## config.mk

```make
export PLATFORM = ihp-sg13g2
export DESIGN_NAME = dsp_mac_array
export DESIGN_NICKNAME = d
export VERILOG_FILES = /design/src/rtl/dsp_mac_array.sv
export SDC_FILE = /design/constraint.sdc
export NUM_CORES = 1
export LEC_CHECK = 0
export BUFFER_PORTS_ARGS = -buffer_cell sg13g2_buf_2
export CAP_MARGIN = 20
export CORE_ASPECT_RATIO = 1.25
export CORE_MARGIN = 20
export CORE_UTILIZATION = 49
export DETAILED_ROUTE_END_ITERATION = 8
export PLACE_DENSITY = 0.67
export SLEW_MARGIN = 25
export SYNTH_ARGS = -nofsm -noshare
export SYNTH_HDL_FRONTEND = slang
export SYNTH_SLANG_ARGS = --single-unit
```

## constraint.sdc

```tcl
create_clock -name clk -period 3.8 [get_ports clk]
set_input_delay 0.76 -clock clk [delete_from_list [all_inputs] [get_ports clk]]
set_output_delay 0.76 -clock clk [all_outputs]
set_load 0.01 [all_outputs]
```

## src/rtl/dsp_mac_array.sv

```systemverilog
// N_CH-lane 4-stage pre-adder MAC: P <= (A +/- D) * B + {P | C | 0}, shared control.
// Define DSP_MAC_SAT_EN to clamp the accumulate to PW bits and add per-lane sat flags.
module dsp_mac_array #(
    parameter int unsigned N_CH = 2,
    parameter int unsigned AW   = 8,
    parameter int unsigned BW   = 8,
    parameter int unsigned PW   = 24
) (
    input  logic                 clk,
    input  logic                 rst_n,
    input  logic                 in_valid,
    input  logic                 load,
    input  logic                 clear,
    input  logic                 pre_add,
    input  logic [N_CH*AW-1:0]   A,
    input  logic [N_CH*BW-1:0]   B,
    input  logic [N_CH*PW-1:0]   C,
    input  logic [N_CH*AW-1:0]   D,
    output logic [N_CH*PW-1:0]   P,
`ifdef DSP_MAC_SAT_EN
    output logic [N_CH-1:0]      sat,
`endif
    output logic                 out_valid_pre1,
    output logic                 out_valid
);
    localparam int unsigned MW = AW + 1 + BW;

    if (PW < MW) begin : g_pw_check
        $error("dsp_mac_array: PW must be >= AW+1+BW");
    end

    logic v1_q, ld1_q, cl1_q, pa1_q;
    logic v2_q, ld2_q, cl2_q;
    logic v3_q, ld3_q, cl3_q;
    logic out_valid_q;

    // Clear travels even without in_valid so a standalone clear still reaches stage 4.
    always_ff @(posedge clk) begin
        if (!rst_n) begin
            v1_q        <= 1'b0;
            ld1_q       <= 1'b0;
            cl1_q       <= 1'b0;
            pa1_q       <= 1'b0;
            v2_q        <= 1'b0;
            ld2_q       <= 1'b0;
            cl2_q       <= 1'b0;
            v3_q        <= 1'b0;
            ld3_q       <= 1'b0;
            cl3_q       <= 1'b0;
            out_valid_q <= 1'b0;
        end else begin
            v1_q        <= in_valid;
            ld1_q       <= load;
            cl1_q       <= clear;
            pa1_q       <= pre_add;
            v2_q        <= v1_q;
            ld2_q       <= ld1_q;
            cl2_q       <= cl1_q;
            v3_q        <= v2_q;
            ld3_q       <= ld2_q;
            cl3_q       <= cl2_q;
            out_valid_q <= v3_q;
        end
    end

    assign out_valid_pre1 = v3_q;
    assign out_valid      = out_valid_q;

    for (genvar k = 0; k < N_CH; k++) begin : g_lane
        logic signed [AW-1:0] a1_q, d1_q;
        logic signed [BW-1:0] b1_q, b2_q;
        logic signed [AW:0]   ad_d, ad2_q;
        logic signed [MW-1:0] m_d, m3_q;
        logic signed [PW-1:0] c3_q, p_q, p_d, base;

        always_comb begin
            if (pa1_q) ad_d = {a1_q[AW-1], a1_q} + {d1_q[AW-1], d1_q};
            else       ad_d = {a1_q[AW-1], a1_q} - {d1_q[AW-1], d1_q};
        end

        assign m_d = MW'(ad2_q) * MW'(b2_q);

        always_comb begin
            base = p_q;
            if (cl3_q)      base = '0;
            else if (ld3_q) base = c3_q;
        end

`ifdef DSP_MAC_SAT_EN
        logic signed [PW:0] sum_w;
        logic               ovf;
        logic               sat_q, sat_d;

        always_comb begin
            sum_w = (PW+1)'(m3_q) + (PW+1)'(base);
            ovf   = sum_w[PW] != sum_w[PW-1];
            p_d   = p_q;
            sat_d = 1'b0;
            if (v3_q) begin
                sat_d = ovf;
                if (!ovf)          p_d = sum_w[PW-1:0];
                else if (sum_w[PW]) p_d = {1'b1, {(PW-1){1'b0}}};
                else               p_d = {1'b0, {(PW-1){1'b1}}};
            end else if (cl3_q) begin
                p_d = '0;
            end
        end

        always_ff @(posedge clk) begin
            if (!rst_n) sat_q <= 1'b0;
            else        sat_q <= sat_d;
        end

        assign sat[k] = sat_q;
`else
        always_comb begin
            p_d = p_q;
            if (v3_q)       p_d = PW'(m3_q) + base;
            else if (cl3_q) p_d = '0;
        end
`endif

        always_ff @(posedge clk) begin
            if (!rst_n) begin
                a1_q  <= '0;
                d1_q  <= '0;
                b1_q  <= '0;
                b2_q  <= '0;
                ad2_q <= '0;
                m3_q  <= '0;
                c3_q  <= '0;
                p_q   <= '0;
            end else begin
                a1_q  <= A[k*AW +: AW];
                d1_q  <= D[k*AW +: AW];
                b1_q  <= B[k*BW +: BW];
                b2_q  <= b1_q;
                ad2_q <= ad_d;
                m3_q  <= m_d;
                c3_q  <= C[k*PW +: PW];
                p_q   <= p_d;
            end
        end

        assign P[k*PW +: PW] = p_q;
    end

endmodule

```

# Word level (Yosys, flattened, before mapping)

Index checks and enable logic that the tools add are counted.

Flip-flop bits (word level): 223
Input bits: 102
Output and inout bits: 50
Logic and storage cells: 45

$add $sub $neg: 6
Multiply operators: 2
Multiplexer cells: 9
Reductions and logical operators: 1

Operator list:

| operator                   | count |
|---|---|
| 2-to-1 mux 24 bit          | 7 |
| adder 17 x 24 -> 24 bit    | 2 |
| multiplier 9 x 8 -> 17 bit | 2 |
| adder 8 x 8 -> 9 bit       | 2 |
| 2-to-1 mux 9 bit           | 2 |
| subtractor 8 x 8 -> 9 bit  | 2 |
| nonzero test 2 bit         | 1 |

# Longest topological paths before layout

Gate-level depths: netlist of the first run.

Depth in word-level cells: 4
Mapped depth: 22
Gate-level depth less buffers: 15

# Worst setup path after synthesis of the first run

Ideal clock, no wire load.

Kind: flip-flop to flip-flop
From: register g_lane[0].ad2_q[1]
To: register g_lane[0].m3_q[15]
Library setup time: 0.122 ns
Arrival: 2.514 ns
Required time: 3.678 ns
Path slack: 1.164 ns
Stages on the path, launching flop included: 21
Path buffers: 5
Period minus slack after synthesis: 2.636 ns
Cell sequence: dfrbpq_1 -> buf_8 -> buf_8 -> nand2b_2 -> xor2_1 -> xnor2_1 -> o21ai_1 -> a21o_1 -> a21o_1 -> buf_4 -> a221oi_1 -> nor4_2 -> nand2_1 -> a221oi_1 -> buf_2 -> nand3b_1 -> nand4_1 -> buf_2 -> nor4_1 -> or4_2 -> mux2_1

Cells in the longest elaborated chain, start to end: 1

Ends and longest elaborated chain:

| element                    | RTL line | RTL |
|---|---|---|
| start, declared            | 72       | `logic signed [AW:0] ad_d, ad2_q;` |
| start signal, assigned     | 129      | `ad2_q <= '0;` |
| start signal, assigned     | 138      | `ad2_q <= ad_d;` |
| multiplier 9 x 8 -> 17 bit | 81       | `assign m_d = MW'(ad2_q) * MW'(b2_q);` |
| end signal, assigned       | 139      | `m3_q <= m_d;` |
| end, declared              | 73       | `logic signed [MW-1:0] m_d, m3_q;` |

No other way between the ends.
A chain may end at the register's enable or synchronous reset.

# Worst setup path after layout of the first run

From: register g_lane[1].ad2_q[2]
To: register g_lane[1].m3_q[15]

Cells in the longest elaborated chain, start to end: 1

Ends and longest elaborated chain:

| element                    | RTL line |
|---|---|
| start, declared            | 72 |
| start signal, assigned     | 129 |
| start signal, assigned     | 138 |
| multiplier 9 x 8 -> 17 bit | 81 |
| end signal, assigned       | 139 |
| end, declared              | 73 |

No other way between the ends.

==> results.yml, run 1 <==
status:
  status: "complete, no violations"
clock_tree:
  cts_tree: "built"
  clkTransAtPathRegs_ps: 30
  clock-sinks: 223
  cts.htree.levels: 2
  post-cts-setup-buffer-count: 0
  holdBufCountCts: 0
  cts_buffer_depth: 3
  cts_made_buffers: 33
  cts_root_buffer: "buf_16"
  clk_latency_ps: 250
  ctsResizeCount: 0
synth:
  synthesis.area_mm2: 0.0332
  yosys_warnings: 1
  ys_ff_latch: 223
  netlist-cell-type-count: 40
  ys_seq_area_share_pct: 32.9
  syn_area_per_cell_um2: 13.7
  netlist_instances: 2432
die:
  io_pins: 152
  well_tap_count: 0
  die_y_um: 331
  dieArea_mm2: 0.0904
  core-area_mm2: 0.0667
  fp-row-count: 76
  start_util_pct: 49.8
  die_w_um: 273
placement:
  place_inst: 2709
  gp_congestion: 0.505
  io_buffers: 151
  hpwl_um: 47300
grt:
  antenna_found_initial: 0
  grt_max_degree: 9
  gr-usage-all-layers_pct: 8.32
  grt_pass1_wl_um: 93400
  grt_pass1_vias: 15600
  gr-total-overflow: 0
route:
  wirelength_um: 57900
  drt-wirelength-per-cell_um: 21.1
  drc: 0
  vias_per_cell: 5.73
  first_pass_iters: 4
  vias: 15700
  antenna_left: 0
  drt_iter0_markers: 872
timing:
  clock_skew_ps: 7.47
  fin_crit_sh_pct: 84.9
  max_freq_mhz: 310
  worstMarginPinSlew_ps: 432
  post-route-min-period_ps: 3230
  rsz0062_at_grt: "no"
  tns_ps: 0
  hold_viol: 0
  drv_fanout: 0
  drv_slew: 0
  relSlewSlack_pct: 82.8
  setup_violations: 0
power:
  vdd_drop_max_mv: 4.05
  p_leak_nw: 2060
  finalPower_mw: 6.41
  p_per_area_mw_per_mm2: 177
setup_path:
  crit_start: "g_lane[1].ad2_q[2]$_SDFF_PN0_"
  path_class: "reg -> reg"
  reg2regPathDepth: 17
  cp-start-kind: "register"
  arrival_ps: 3360
  rr_startpoint: "g_lane[1].ad2_q[2]$_SDFF_PN0_"
  critPathRequiredTime_ps: 3930
  endpoint_kind: "register"
  crit_path_max_fanout: 8
  r2r_slack_ps: 570
final_layout:
  final_common_cell: "nand2_1"
  area_delta_synth_final_pct: 9.14
  diodes: 0
  drive_above_1_share_pct: 7.25
  layout.cells.non_filler: 2743
  nFillCells: 3867
  fin_nets: 2846
  final_cell_mix: "337 x nand2_1, 253 x xnor2_1, 223 x dfrbpq_1, 223 x tiehi, 200 x and2_1"
flow_run:
  max_cap_violations: 0
min_path:
  min_path_cells: 1
  worstHoldPathType: "reg -> reg"
  worstHoldStart: "g_lane[1].b1_q[5]$_SDFF_PN0_"
==> cell families after synthesis <==
group,share of synthesized area (%)
AND/OR/NAND/NOR,26.7
AO/OA/AOI/OAI,14.2
XOR/XNOR,14.9
buffers and inverters,8.39
flip-flops,32.9
multiplexers,2.90
other,0.0218
==> registers in the layout (all words and copies together), names as in the netlist <==
name,cells
g_lane.c3_q,48
g_lane.p_q,48
g_lane.m3_q,34
g_lane.ad2_q,18
g_lane.a1_q,16
g_lane.b1_q,16
g_lane.b2_q,16
g_lane.d1_q,16
cl1_q,1
cl2_q,1
cl3_q,1
ld1_q,1
ld2_q,1
ld3_q,1
out_valid,1
out_valid_pre1,1
pa1_q,1
v1_q,1
v2_q,1
==> power breakdown <==
part	switching (mW)	internal (mW)	total, mW
combinational	0.594	0.446	1.04
sequential	0.0863	3.35	3.44
clock	0.671	1.26	1.94
total	1.35	5.06	6.41
==> synth_stat cells, drive strengths merged <==
| cell type | number | area, um2 |
|---|---|---|
| a21o | 44 | 559 |
| a21oi | 152 | 1380 |
| a221oi | 39 | 566 |
| a22oi | 41 | 445 |
| and2 | 200 | 1810 |
| and3 | 22 | 279 |
| and4 | 6 | 87.1 |
| buf | 236 | 2460 |
| dfrbpq | 223 | 10900 |
| inv | 58 | 325 |
| mux2 | 53 | 963 |
| nand2 | 341 | 2490 |
| nand2b | 62 | 573 |
| nand3 | 33 | 299 |
| nand3b | 13 | 165 |
| nand4 | 18 | 196 |
| nor2 | 191 | 1390 |
| nor2b | 32 | 290 |
| nor3 | 50 | 454 |
| nor4 | 18 | 207 |
| o21ai | 196 | 1780 |
| or2 | 48 | 435 |
| or3 | 10 | 129 |
| or4 | 5 | 74.4 |
| tiehi | 1 | 7.26 |
| xnor2 | 253 | 3670 |
| xor2 | 87 | 1260 |
==> critical path, cell delays in order (launching register included) <==
cell and delay (ps):
dfrbpq_1 170, buf_1 170, buf_1 210, nand2_1 130, o21ai_1 230, nand3_1 170
a22oi_1 200, o21ai_1 150, a221oi_1 210, or3_1 150, a22oi_1 70, o21ai_1 180
nand2_2 130, a22oi_1 230, a221oi_1 220, nor4_1 190, or3_2 150, mux2_1 150
==> metal layers <==
metal   share of wire, %  vias to the layer above  global-route usage (%)  wire length [um]
Metal5             0.014                        -                       0                 8
Metal4               3.1                        4                  0.0763              1780
Metal3                43                      309                    12.9             24800
Metal2                54                     6855                    21.2             31300
Metal1                 -                     8539                       -                 -
==> layout make-up <==
type	instances	area [um2]	share of cell area (%)
tie cells	223	1620	4.46
clock inverters	1	5.44	0.0150
inverters	58	325	0.895
multi-input cells	1914	19500	53.8
flip-flops and latches	223	10900	30.1
clock buffers	33	1500	4.13
repair buffers	291	2390	6.58
==> worst paths after layout <==
kind                                                      end
worst min-delay path             g_lane[1].b2_q[5]$_SDFF_PN0_
worst min register to register   g_lane[1].b2_q[5]$_SDFF_PN0_
worst max-delay path            g_lane[1].m3_q[15]$_SDFF_PN0_
worst max register to register  g_lane[1].m3_q[15]$_SDFF_PN0_
==> through the flow <==
stage	setup slack, ps	utilization (%)	instance area (um2)	hold slack [ps]
after CTS	589	54.3	36300	257
after floorplan	1160	-	34800	249
after global routing	273	54.3	36300	266
after global placement	723	52.1	34800	250
final	572	54.3	36300	257
after detailed placement	605	52.1	34800	251
Power figures use the tool's default switching activity.
==> run 2, diff against run 1 <==
==> constraint.sdc (replaced) <==
create_clock -name clk -period 3.2 [get_ports clk]
set_input_delay 0.64 -clock clk [delete_from_list [all_inputs] [get_ports clk]]
set_output_delay 0.64 -clock clk [all_outputs]
set_load 0.01 [all_outputs]
==> run 2 against run 1 <==
Maximum frequency is 8.5% higher; non-clock buffer count is 44 higher; global-route usage is 0.13 points higher; flip-flop and latch count stayed put; power is 19% higher; cell count is 1.6% higher; largest power group unchanged; final area is 1.1% higher; register-to-register slack worse by 350 ps.
==> results.yml, run 2 (synthesis gave the netlist of run 1 again) <==
grt:
  metal4_usage_pct: 0.210
  metal2_usage_pct: 21.7
  gr-usage-all-layers_pct: 8.44
  antenna_found_initial: 0
  busiest_layer: "Metal2"
  grt_pass1_vias: 15500
  use_metal3_pct: 12.7
  grt_pass1_wl_um: 94200
  grt_max_degree: 9
  gr-total-overflow: 0
setup_path:
  critPathMaxStageDelay_ps: 280
  rr_startpoint: "g_lane[1].ad2_q[3]$_SDFF_PN0_"
  path_class: "reg -> reg"
  arrival_ps: 3110
  endpoint_kind: "register"
  critPathSlowestCell: "dfrbpq_1"
  crit_start: "g_lane[1].ad2_q[3]$_SDFF_PN0_"
  crit_path_max_fanout: 8
  rr_endpoint: "g_lane[1].m3_q[15]$_SDFF_PN0_"
  path_cells: "buf_1, nand2_1, o21ai_1, xnor2_1, buf_2, a21o_1, a221oi_1, xor2_1, a22oi_1, o21ai_1, nand2_2, a22oi_1, buf_2, a221oi_1, nor4_1, or3_2, mux2_1"
  reg2regPathDepth: 17
  crit_end: "g_lane[1].m3_q[15]$_SDFF_PN0_"
  cp-start-kind: "register"
  critPathRequiredTime_ps: 3330
  r2r_slack_ps: 220
clock_tree:
  cts_made_buffers: 33
  clk_latency_ps: 260
  cts_root_buffer: "buf_16"
  cts.htree.levels: 2
  clkTransAtPathRegs_ps: 30
  cts_tree: "built"
  cts_buffer_depth: 3
  clock-sinks: 223
final_layout:
  nFillCells: 3856
  register_area_mm2: 0.0109
  reg_top3: "g_lane.c3_q: 48 flops, g_lane.p_q: 48 flops, g_lane.m3_q: 34 flops"
  drive_above_1_share_pct: 8.11
  final_common_cell: "nand2_1"
  final_cell_mix: "337 x nand2_1, 253 x xnor2_1, 223 x dfrbpq_1, 223 x tiehi, 200 x and2_1"
  postLayoutCoreUtil_pct: 54.9
  fin_nets: 2890
  final_area_mm2: 0.0367
  diodes: 0
  multiInputGateArea_mm2: 0.0195
  area_delta_synth_final_pct: 10.3
timing:
  drv_fanout: 0
  hold_viol: 0
  max_freq_mhz: 336
  whs_ps: 256
  relSlewSlack_pct: 83.5
  setup_violations: 0
  post-route-min-period_ps: 2980
  fin_crit_sh_pct: 93.0
  drv_slew: 0
  worstMarginPinSlew_ps: 414
  clock_skew_ps: 7.38
placement:
  io_buffers: 151
  gp_congestion: 0.509
  hpwl_um: 48900
  placedInstanceArea_mm2: 0.0350
die:
  core-area_mm2: 0.0667
  dieArea_mm2: 0.0904
  die_y_um: 331
  io_pins: 152
  start_util_pct: 49.8
  fp-row-count: 76
  well_tap_count: 0
  die_w_um: 273
min_path:
  worstHoldPathType: "reg -> reg"
  worstHoldStart: "g_lane[1].b1_q[6]$_SDFF_PN0_"
route:
  drc: 0
  first_pass_iters: 5
  metal4_length_um: 2530
  wl_metal2_um: 32000
  antenna_left: 0
  vias: 16100
  drt_iter0_markers: 834
  vias_per_cell: 5.79
  wl_metal3_um: 25100
  wirelength_um: 59600
  drt-wirelength-per-cell_um: 21.4
power:
  p_per_area_mw_per_mm2: 209
  vdd_drop_max_mv: 13.1
  finalPower_mw: 7.66
  p_leak_nw: 2040
status:
  status: "complete, no violations"
flow_run:
  max_cap_violations: 0
## run 2: changes by cell type in the layout (fill, tap and decap cells not counted)
cell | previous run | this run
a21oi_1 | 151 | 149
a21oi_2 | 1 | 3
buf_1 | 139 | 160
buf_2 | 152 | 174
buf_4 | 0 | 1
nor3_1 | 50 | 48
nor3_2 | 0 | 2
## run 2: metal layers
metal / share of wire, % / up-vias
Metal1: - / 8642
Metal2: 54 / 7097
Metal3: 42 / 406
Metal4: 4.2 / 2
Metal5: 0.097 / -
## run 2: final cells by class
type	count	share of cell area [%]
Multi-Input combinational cell	1914	53.3
Clock inverter	1	0.0148
Tie cell	223	4.41
Clock buffer	33	4.08
Inverter	58	0.886
Sequential cell	223	29.8
Timing Repair Buffer	335	7.51
## run 2: worst min path at each step
stage,end,slack [ps],cells past startpoint
after global routing,g_lane[0].b2_q[0]$_SDFF_PN0_,270,1
final,g_lane[1].b2_q[6]$_SDFF_PN0_,260,1
after detailed placement,g_lane[0].b2_q[0]$_SDFF_PN0_,250,1
after global placement,out_valid_pre1$_SDFF_PN0_,250,1
after floorplan,cl2_q$_SDFF_PN0_,250,1
after CTS,g_lane[0].b2_q[0]$_SDFF_PN0_,260,1
## run 2: timing repair
item | in CTS | in global routing
hold buffers | 0 | 0
resized for setup | 0 | 11
setup buffers | 0 | 14
endpoints found under the setup margin | 0 | 7
## run 2: critical path, delay by kind of cell (launching register included)
kind / cells / cell delay [ps]
buffers and inverters: 3 / 410
flip-flops: 1 / 280
multiplexers: 1 / 150
AO/OA/AOI/OAI: 7 / 1060
XOR/XNOR: 2 / 310
AND/OR/NAND/NOR: 4 / 630
## run 2: report_power, final
| part | internal (mW) | switching (mW) |
|---|---|---|
| clock | 1.50 | 0.812 |
| sequential | 3.98 | 0.111 |
| combinational | 0.545 | 0.713 |
## run 2: stage by stage
step | std cells | setup TNS, ps | setup WS, ps
global placement | 2739 | 0 | 122
detailed placement | 2739 | 0 | 41.5
finish | 2787 | 0 | 225
floorplan | 2654 | 0 | 564
CTS | 2773 | 0 | 36.1
global route | 2787 | -8.35 | -8.35
==> run 3, diff against run 2 <==
--- a/config.mk
+++ b/config.mk
@@ -11,7 +11,7 @@
 export CORE_MARGIN = 20
 export CORE_UTILIZATION = 49
 export DETAILED_ROUTE_END_ITERATION = 8
-export PLACE_DENSITY = 0.67
+export PLACE_DENSITY = 0.69
 export SLEW_MARGIN = 25
 export SYNTH_ARGS = -nofsm -noshare
 export SYNTH_HDL_FRONTEND = slang
==> constraint.sdc (replaced) <==
create_clock -name clk -period 2.65 [get_ports clk]
set_input_delay 0.53 -clock clk [delete_from_list [all_inputs] [get_ports clk]]
set_output_delay 0.53 -clock clk [all_outputs]
set_load 0.01 [all_outputs]
==> run 3 against run 2 <==
The run now ends with setup timing unresolved; clock skew rose by 0.65 ps; sequential power rose by 21%; maximum frequency is 3.0% higher; sequential share of layout area down 3.2 points; combinational power up 50%; cell count increased by 18%; flip-flop and latch count stayed put; register-to-register slack worse by 460 ps; count of clock-buffer cells in the layout unchanged; wire length grew 14%; critical path type unchanged; critical endpoint is now g_lane[0].p_q[7]$_SDFFE_PN0P_; largest cell class unchanged.
==> results.yml, run 3 (synthesis gave the netlist of run 1 again) <==
status:
  status: "complete, but fails checks"
  violations: "setup timing"
timing:
  setup_ws_ps: -239
  drv_fanout: 0
  hold_viol: 0
  fin_crit_sh_pct: 109
  clock_skew_ps: 8.03
  setup_violations: 15
  worstMarginPinSlew_ps: 646
  rsz0062_at_grt: "yes"
  drv_slew: 0
  max_freq_mhz: 346
  relSlewSlack_pct: 74.2
  post-route-min-period_ps: 2890
final_layout:
  drive_above_1_share_pct: 12.1
  multiInputGateArea_mm2: 0.0199
  fin_nets: 3384
  layout.cells.non_filler: 3281
  final_common_cell: "buf_1"
  reg_top3: "g_lane.c3_q: 48 flops, g_lane.p_q: 48 flops, g_lane.m3_q: 34 flops"
  area_delta_synth_final_pct: 24.1
  nFillCells: 3687
  register_area_mm2: 0.0110
  final_area_mm2: 0.0412
  final_cell_mix: "578 x buf_1, 321 x nand2_1, 253 x xnor2_1"
  diodes: 0
placement:
  gp_congestion: 0.505
  hpwl_um: 52400
  io_buffers: 151
  placedInstanceArea_mm2: 0.0377
  place_inst: 3068
setup_path:
  critPathSlowestCell: "dfrbpq_2"
  worst-path-buf-inv: 21
  arrival_ps: 3010
  critPathRequiredTime_ps: 2770
  cpMostUsedCell: "buf_1"
  path_class: "reg -> reg"
  r2r_slack_ps: -240
  endpoint_kind: "register"
  critPathMaxStageDelay_ps: 200
  rr_startpoint: "ld3_q$_SDFF_PN0_"
  reg2regPathDepth: 28
  cpLargestDelayFamily: "buffers and inverters"
  cp-start-kind: "register"
  rr_endpoint: "g_lane[0].p_q[7]$_SDFFE_PN0P_"
  crit_path_max_fanout: 8
die:
  io_pins: 152
  die_y_um: 331
  well_tap_count: 0
  core-area_mm2: 0.0667
  die_w_um: 273
  dieArea_mm2: 0.0904
  start_util_pct: 49.8
  fp-row-count: 76
clock_tree:
  cts_made_buffers: 33
  holdBufCountCts: 0
  clkTransAtPathRegs_ps: 30
  clk_latency_ps: 260
  cts_buffer_depth: 3
  cts_tree: "built"
  clock-sinks: 223
  cts_root_buffer: "buf_16"
  cts.htree.levels: 2
route:
  wirelength_um: 67800
  maxUsedRoutingLayer: "Metal5"
  vias: 18200
  vias_per_cell: 5.56
  antenna_left: 0
  wl_metal2_um: 37000
  first_pass_iters: 5
  drt_iter0_markers: 992
  drc: 0
  wl_metal3_um: 26500
  drt-wirelength-per-cell_um: 20.7
  metal4_length_um: 4390
min_path:
  worstHoldStart: "g_lane[0].b1_q[3]$_SDFF_PN0_"
  worstHoldPathType: "reg -> reg"
  whs_endpoint: "g_lane[0].b2_q[3]$_SDFF_PN0_"
  min_path_cells: 1
power:
  p_per_area_mw_per_mm2: 233
  vdd_drop_max_mv: 20.5
  p_leak_nw: 1800
grt:
  grt_pass1_vias: 17000
  gr-total-overflow: 0
  gr-usage-all-layers_pct: 9.38
  grt_max_degree: 9
  antenna_found_initial: 0
  grt_pass1_wl_um: 105000
flow_run:
  max_cap_violations: 0
## run 3: cell count changes in the layout (fill, tap and decap cells not counted), moves of 10 or more
cell      previous run  this run
buf_1              160       578
dfrbpq_1           223       202
nand2_1            337       321
nor3_2               2        12
a21oi_2              3        30
buf_2              174       225
buf_8                0        19
dfrbpq_2             0        21
nand2_2              4        20
a21oi_1            149       122
nor3_1              48        38
## run 3: worst max path at each step
stage | endpoint | slack (ps) | cells after the start | startpoint
2_1_floorplan | g_lane[0].m3_q[15]$_SDFF_PN0_ | 10 | 20 | g_lane[0].ad2_q[1]$_SDFF_PN0_
3_3_place_gp | g_lane[0].m3_q[15]$_SDFF_PN0_ | -160 | 17 | g_lane[0].ad2_q[1]$_SDFF_PN0_
3_5_place_dp | g_lane[1].m3_q[15]$_SDFF_PN0_ | -240 | 19 | g_lane[1].ad2_q[5]$_SDFF_PN0_
4_1_cts | g_lane[1].m3_q[15]$_SDFF_PN0_ | -60 | 18 | g_lane[1].ad2_q[5]$_SDFF_PN0_
5_1_grt | g_lane[0].p_q[7]$_SDFFE_PN0P_ | -400 | 28 | ld3_q$_SDFF_PN0_
6_report | g_lane[0].p_q[7]$_SDFFE_PN0P_ | -240 | 28 | ld3_q$_SDFF_PN0_
## run 3: routing by layer
| layer | vias to the layer above | GRT usage [%] |
|---|---|---|
| Metal5 | - | 0 |
| Metal2 | 7954 | 25.1 |
| Metal4 | 2 | 0.367 |
| Metal3 | 644 | 13.3 |
| Metal1 | 9642 | - |
## run 3: layout make-up
type,instances,share of cell area [%]
Inverter,58,0.792
Multi-Input combinational cell,1914,48.4
Timing Repair Buffer,829,16.7
Clock buffer,33,3.63
Clock inverter,1,0.0132
Tie cell,223,3.93
Sequential cell,223,26.6
## run 3: stage by stage
step                power, mW  TNS (ps)  hold WS (ps)  utilization [%]  worst slack [ps]
finish                   9.61     -1230           258             61.8              -239
global route             9.99     -6110           265             61.8              -405
CTS                      9.56      -309           257             60.2             -59.8
detailed placement       6.68     -1840           251             56.4              -243
global placement         6.62      -602           251             56.4              -162
floorplan                6.24         0           249                -              14.5
## run 3: report_power, final
group          switching (mW)  internal [mW]
clock                   0.975           1.81
combinational            1.01          0.882
sequential              0.120           4.81
total                    2.11           7.51
## run 3: repair_timing
item                                    CTS  global route
endpoints found under the hold margin     0             0
endpoints found under the setup margin   21            34
resized for setup                        50            95
setup buffers                           108            92
pin swaps                                84            86
